===== config.mk =====
export PLATFORM = ihp-sg13g2
export DESIGN_NAME = ahb_slave_if_mc
export DESIGN_NICKNAME = d
export VERILOG_FILES = /design/src/rtl/ahb_mc_pkg.sv /design/src/rtl/ahb_addr_decoder.sv /design/src/rtl/ahb_slave_if_mc.sv
export SDC_FILE = /design/constraint.sdc
export NUM_CORES = 1
export LEC_CHECK = 0
export ABC_AREA = 1
export BUFFER_PORTS_ARGS = -buffer_cell sg13g2_buf_2
export CORE_MARGIN = 25
export CORE_UTILIZATION = 53
export CTS_CLUSTER_DIAMETER = 50
export DETAILED_ROUTE_END_ITERATION = 6
export GPL_ROUTABILITY_DRIVEN = 0
export PLACE_DENSITY = 0.88
export SYNTH_ARGS = -nofsm -noshare
export SYNTH_HDL_FRONTEND = slang
export SYNTH_SLANG_ARGS = --single-unit

===== constraint.sdc =====
create_clock -name Hclk -period 2.5 [get_ports Hclk]
set_clock_uncertainty 0.1 [all_clocks]
set_input_delay 0.5 -clock Hclk [delete_from_list [all_inputs] [get_ports Hclk]]
set_output_delay 0.5 -clock Hclk [all_outputs]
set_load 0.05 [all_outputs]

===== src/rtl/ahb_mc_pkg.sv =====
// Shared encodings for the multi-channel AHB slave front end.
package ahb_mc_pkg;

  localparam logic [1:0] HTRANS_IDLE   = 2'b00;
  localparam logic [1:0] HTRANS_BUSY   = 2'b01;
  localparam logic [1:0] HTRANS_NONSEQ = 2'b10;
  localparam logic [1:0] HTRANS_SEQ    = 2'b11;

  localparam logic [1:0] HRESP_OKAY  = 2'b00;
  localparam logic [1:0] HRESP_ERROR = 2'b01;

  typedef enum logic [1:0] {
    IDLE = 2'b00,
    DATA = 2'b01,
    ERR1 = 2'b10,
    ERR2 = 2'b11
  } state_t;

endpackage


===== src/rtl/ahb_addr_decoder.sv =====
// Peripheral window decoder: one-hot channel select plus hit flag.
module ahb_addr_decoder #(
  parameter int                ADDR_W        = 32,
  parameter logic [ADDR_W-1:0] BASE_ADDR     = 32'h8000_0000,
  parameter int                SLV_SIZE_LOG2 = 26,
  parameter int                NUM_SLV       = 3
) (
  input  logic [ADDR_W-1:0]  haddr_i,
  output logic [NUM_SLV-1:0] tempselx_o,
  output logic               hit_o
);

  logic [ADDR_W-1:0] off;
  logic [ADDR_W-1:0] idx;

  // Addresses below the window wrap to a large offset; the explicit
  // lower-bound compare keeps them from aliasing into a channel.
  always_comb begin
    off        = haddr_i - BASE_ADDR;
    idx        = off >> SLV_SIZE_LOG2;
    hit_o      = (haddr_i >= BASE_ADDR) && (idx < ADDR_W'(NUM_SLV));
    tempselx_o = '0;
    for (int i = 0; i < NUM_SLV; i++) begin
      tempselx_o[i] = hit_o && (idx == ADDR_W'(i));
    end
  end

endmodule


===== src/rtl/ahb_slave_if_mc.sv =====
// AHB slave front end for the APB bridge: decode, pipelines, wait states
// and two-cycle ERROR response for unmapped accesses.
//
//   state | meaning
//   IDLE  | no data phase outstanding, ready with OKAY
//   DATA  | data phase of a mapped transfer, ready follows Pready
//   ERR1  | first ERROR cycle, not ready
//   ERR2  | second ERROR cycle, ready; may accept a new transfer
module ahb_slave_if_mc
  import ahb_mc_pkg::*;
#(
  parameter int                ADDR_W        = 32,
  parameter int                DATA_W        = 32,
  parameter int                NUM_SLV       = 3,
  parameter logic [ADDR_W-1:0] BASE_ADDR     = 32'h8000_0000,
  parameter int                SLV_SIZE_LOG2 = 26,
  parameter int                ERR_CNT_W     = 8
) (
  input  logic                 Hclk,
  input  logic                 Hrst,
  input  logic                 Hwrite,
  input  logic                 Hreadyin,
  input  logic [1:0]           Htrans,
  input  logic [ADDR_W-1:0]    Haddr,
  input  logic [DATA_W-1:0]    Hwdata,
  input  logic [DATA_W-1:0]    Prdata,
  input  logic                 Pready,
  output logic                 valid,
  output logic [ADDR_W-1:0]    Haddr1,
  output logic [ADDR_W-1:0]    Haddr2,
  output logic [DATA_W-1:0]    Hwdata1,
  output logic [DATA_W-1:0]    Hwdata2,
  output logic                 Hwritereg,
  output logic [NUM_SLV-1:0]   tempselx,
  output logic [NUM_SLV-1:0]   selx_reg,
  output logic [DATA_W-1:0]    Hrdata,
  output logic [1:0]           Hresp,
  output logic                 Hreadyout,
  output logic [ERR_CNT_W-1:0] err_count
);

  logic                 hit;
  logic                 accept;
  state_t               state_q, state_d, issue_state;
  logic                 valid_q;
  logic [ADDR_W-1:0]    haddr1_q, haddr2_q;
  logic [DATA_W-1:0]    hwdata1_q, hwdata2_q;
  logic                 hwrite_q;
  logic [NUM_SLV-1:0]   selx_q;
  logic [ERR_CNT_W-1:0] err_q;

  ahb_addr_decoder #(
    .ADDR_W        (ADDR_W),
    .BASE_ADDR     (BASE_ADDR),
    .SLV_SIZE_LOG2 (SLV_SIZE_LOG2),
    .NUM_SLV       (NUM_SLV)
  ) u_dec (
    .haddr_i    (Haddr),
    .tempselx_o (tempselx),
    .hit_o      (hit)
  );

  assign accept = Hreadyin && Htrans[1];

  // Pipelines stall with Hreadyin; transfer attributes latch only on accept.
  always_ff @(posedge Hclk) begin
    if (Hrst) begin
      haddr1_q  <= '0;
      haddr2_q  <= '0;
      hwdata1_q <= '0;
      hwdata2_q <= '0;
      hwrite_q  <= 1'b0;
      selx_q    <= '0;
      valid_q   <= 1'b0;
      err_q     <= '0;
    end else begin
      if (Hreadyin) begin
        haddr1_q  <= Haddr;
        haddr2_q  <= haddr1_q;
        hwdata1_q <= Hwdata;
        hwdata2_q <= hwdata1_q;
      end
      if (accept) begin
        hwrite_q <= Hwrite;
        selx_q   <= tempselx;
      end
      valid_q <= accept && hit;
      if (accept && !hit && (err_q != '1)) begin
        err_q <= err_q + ERR_CNT_W'(1);
      end
    end
  end

  // State register.
  always_ff @(posedge Hclk) begin
    if (Hrst) state_q <= IDLE;
    else      state_q <= state_d;
  end

  // Next state shared by IDLE, a completing DATA and ERR2.
  always_comb begin
    issue_state = IDLE;
    if (accept) issue_state = hit ? DATA : ERR1;
  end

  // Next-state and response outputs.
  always_comb begin
    state_d   = state_q;
    Hreadyout = 1'b1;
    Hresp     = HRESP_OKAY;
    case (state_q)
      IDLE: state_d = issue_state;
      DATA: begin
        Hreadyout = Pready;
        if (Pready) state_d = issue_state;
      end
      ERR1: begin
        Hreadyout = 1'b0;
        Hresp     = HRESP_ERROR;
        state_d   = ERR2;
      end
      ERR2: begin
        Hresp   = HRESP_ERROR;
        state_d = issue_state;
      end
      default: state_d = IDLE;
    endcase
  end

  assign Hrdata    = ((state_q == DATA) && !hwrite_q) ? Prdata : '0;
  assign valid     = valid_q;
  assign Haddr1    = haddr1_q;
  assign Haddr2    = haddr2_q;
  assign Hwdata1   = hwdata1_q;
  assign Hwdata2   = hwdata2_q;
  assign Hwritereg = hwrite_q;
  assign selx_reg  = selx_q;
  assign err_count = err_q;

endmodule


==> run metrics <==
DRC errors left=0; library cell occupying the most area in the post-synthesis netlist=dfrbpq_1; Inserted Diodes=0; Most Frequent Cell on Critical Path=buf_1; num tapcells=0; total grt overflow=0; count of antenna-violating nets left after detailed routing=0; Static Leak=between 300 and 400 nW; Area Overhead vs Synth=47.1%; hold buffer count at cts=0; master cell of the clock root buffer=buf_8; Avg WL per Cell=27.1 um; required time worst endpoint=1900 ps; CP Data Arrival Time=1430 ps; family with the most delay on the worst path=buffers and inverters; Worst Setup Start Kind=register; setup bufs post-CTS=0; io pins=282; sequential element share of the synthesized area=between 60% and 70%; post-cts repair resize count=0; hold-critical path depth=2; number of max-fanout violations in the final report=1; effective utilization at floorplan=55.2%; IO buf count=279; post-synthesis cell type count=23; class of the most critical setup path=register to primary output; CTS tree=done; Max Cap Viol=0; RSZ-0062 raised after global routing=no; Non-Filler Cell Area, Final=0.0164 mm2; clock-pin slew on the worst setup and hold paths=30 ps; worst-case headroom to the max-slew limit=87.0%; TritonCTS Sinks=143; Final HPWL DP=24300 um; nets@finish=about 1200; number of synthesized register bits=143; failing checks=fanout limit; path type of the worst min-delay path=register to register; final critical-path required period=just over 2000 ps; total CTS buffers=between 40 and 50; number of cells on the worst reg-to-reg path=6; crit-path max cell delay=250 ps; Total Routed Length=30800 um; GRT Total Usage=10.4%; endpoint class of the critical path=primary output; horizontal extent of the die=195 um; area share of the largest cell type after synthesis=62.8%; run status=finished, violations left; wire length of the first global-routing pass=roughly 45000 um; Final TNS setup=0 ps; Max Clk Rate=493 MHz; buffers plus inverters on the worst setup path=3; cell with the largest stage delay on the worst path=nand3b_1; Post-Synthesis Cell Area=0.0112 mm2; height of the die=195 um; Area contributors post-synth=dfrbpq_1 (63%), a21oi_1 (11%), o21ai_1 (11%); iteration-0 DRC count of the detailed router=380; DR pass1 iterations=5; per-cell via count in the routed design=5.22; CTS H-tree depth=5; die area=0.0381 mm2; Power Density=412 mW/mm2; Avg Synthesized Cell Area=about 18 um2; post-place instance area=0.0148 mm2; number of cells produced by synthesis=631; final hold violations=0; Worst Max-Slew Pin Slew=around 330 ps; fraction of final layout cells sized beyond drive strength 1=30.3%; period utilisation layout=between 80% and 90%; yosys synthesis warning count=1; largest net degree at the start of global routing=17; slack of the worst reg-to-reg path=1090 ps; total number of vias=5937; Max IR drop VDD=~6.9 mV; total number of placement rows=37; CP Max Fanout=8; placeable core region=between 0.02 and 0.025 mm2; source-to-sink clock delay at the later pin of the worst-skew pair=~360 ps; path length in cells of the critical path=5; vias in the first global route=between 6000 and 7000; Max Slew Vio Count=0; maximum clock insertion buffer count=3; CP cell instances=nand3b_1 -> buf_1 -> buf_1 -> nor2b_1 -> buf_2; Setup Viol. Count Final=0; initial antenna violation count=0
-- final timing paths --
check | start | to
worst max-delay path | state_q[1]$_SDFFE_PP0P_ | Hrdata[24]
worst min-delay path | Hwdata1[14]$_SDFFE_PP0P_ | Hwdata1[14]$_SDFFE_PP0P_
worst max register to register | err_count[0]$_SDFFE_PP0P_ | err_count[1]$_SDFFE_PP0P_
worst min register to register | Hwdata1[14]$_SDFFE_PP0P_ | Hwdata1[14]$_SDFFE_PP0P_
-- cell type report --
class                   count  area [um2]
flip-flops and latches    143        7010
fillers                   764        3800
multi-input cells         355        3270
repair buffers            352        3060
clock buffers              49        1500
tie cells                 144        1050
inverters                  79         430
clock inverters            15        81.6
-- synthesized netlist by cell type, drive strengths merged --
| cell type | instances |
|---|---|
| nor3 | 3 |
| nand2b | 1 |
| a21oi | 142 |
| nor2b | 32 |
| dfrbpq | 143 |
| nand4 | 1 |
| inv | 79 |
| nand2 | 11 |
| xor2 | 1 |
| tielo | 1 |
| nand3 | 13 |
| xnor2 | 4 |
| nand3b | 1 |
| o21ai | 133 |
| tiehi | 1 |
| buf | 52 |
| nor2 | 13 |
-- logic make-up after synthesis --
kind of cell	share of synthesized area, %
compound gates	22.6
xor+xnor	0.651
buf+inv	7.71
flops	62.8
other cells	0.130
simple gates	6.13
-- worst min-delay path: cells and delay by family, from the launching register on --
kind	cells	cell delay, ps
flops	1	170
compound gates	1	60
buf+inv	1	40
-- layout by cell type (no fill, tap or decap) --
cell | netlist | layout
a21oi_1 | 138 | 138
a21oi_2 | 4 | 4
buf_1 | 38 | 71
buf_16 | 0 | 16
buf_2 | 9 | 281
buf_8 | 0 | 33
dfrbpq_1 | 143 | 143
inv_1 | 79 | 94
nand2_1 | 7 | 7
nand2_2 | 4 | 4
nand2b_2 | 1 | 1
nand3_1 | 13 | 13
nand3b_1 | 1 | 1
nand4_1 | 1 | 1
nor2_1 | 9 | 9
nor2_2 | 4 | 4
nor2b_1 | 32 | 32
nor3_1 | 2 | 2
nor3_2 | 1 | 1
o21ai_1 | 133 | 133
tiehi | 1 | 143
tielo | 1 | 1
xnor2_1 | 4 | 4
xor2_1 | 1 | 1
-- metal layers --
layer   GRT usage, %  share of wire [%]  wire length (um)  vias to the layer above
Metal5             0                  0                 0                        -
Metal3          16.1                 43             13200                      180
Metal2          26.6                 54             16700                     2681
Metal1             -                  -                 -                     3076
Metal4         0.205                3.0               929                        0
-- power breakdown --
group	total (mW)	internal, mW	switching [mW]
Sequential	3.31	3.26	0.0507
Combinational	0.707	0.197	0.510
Clock	2.74	1.91	0.829
Total	6.76	5.37	1.39
-- stage by stage --
stage / hold WS [ps] / power, mW / instances / util, % / worst slack, ps
2_1_floorplan: 214 / 3.77 / 773 / - / 811
3_3_place_gp: 194 / 4.01 / 1073 / 73.3 / 704
3_5_place_dp: 201 / 4.03 / 1073 / 73.3 / 669
4_1_cts: 207 / 6.77 / 1137 / 81.2 / 464
5_1_grt: 217 / 6.94 / 1137 / 81.2 / 338
6_report: 207 / 6.76 / 1137 / 81.2 / 471
No activity file was read; power rests on OpenSTA's default activity.
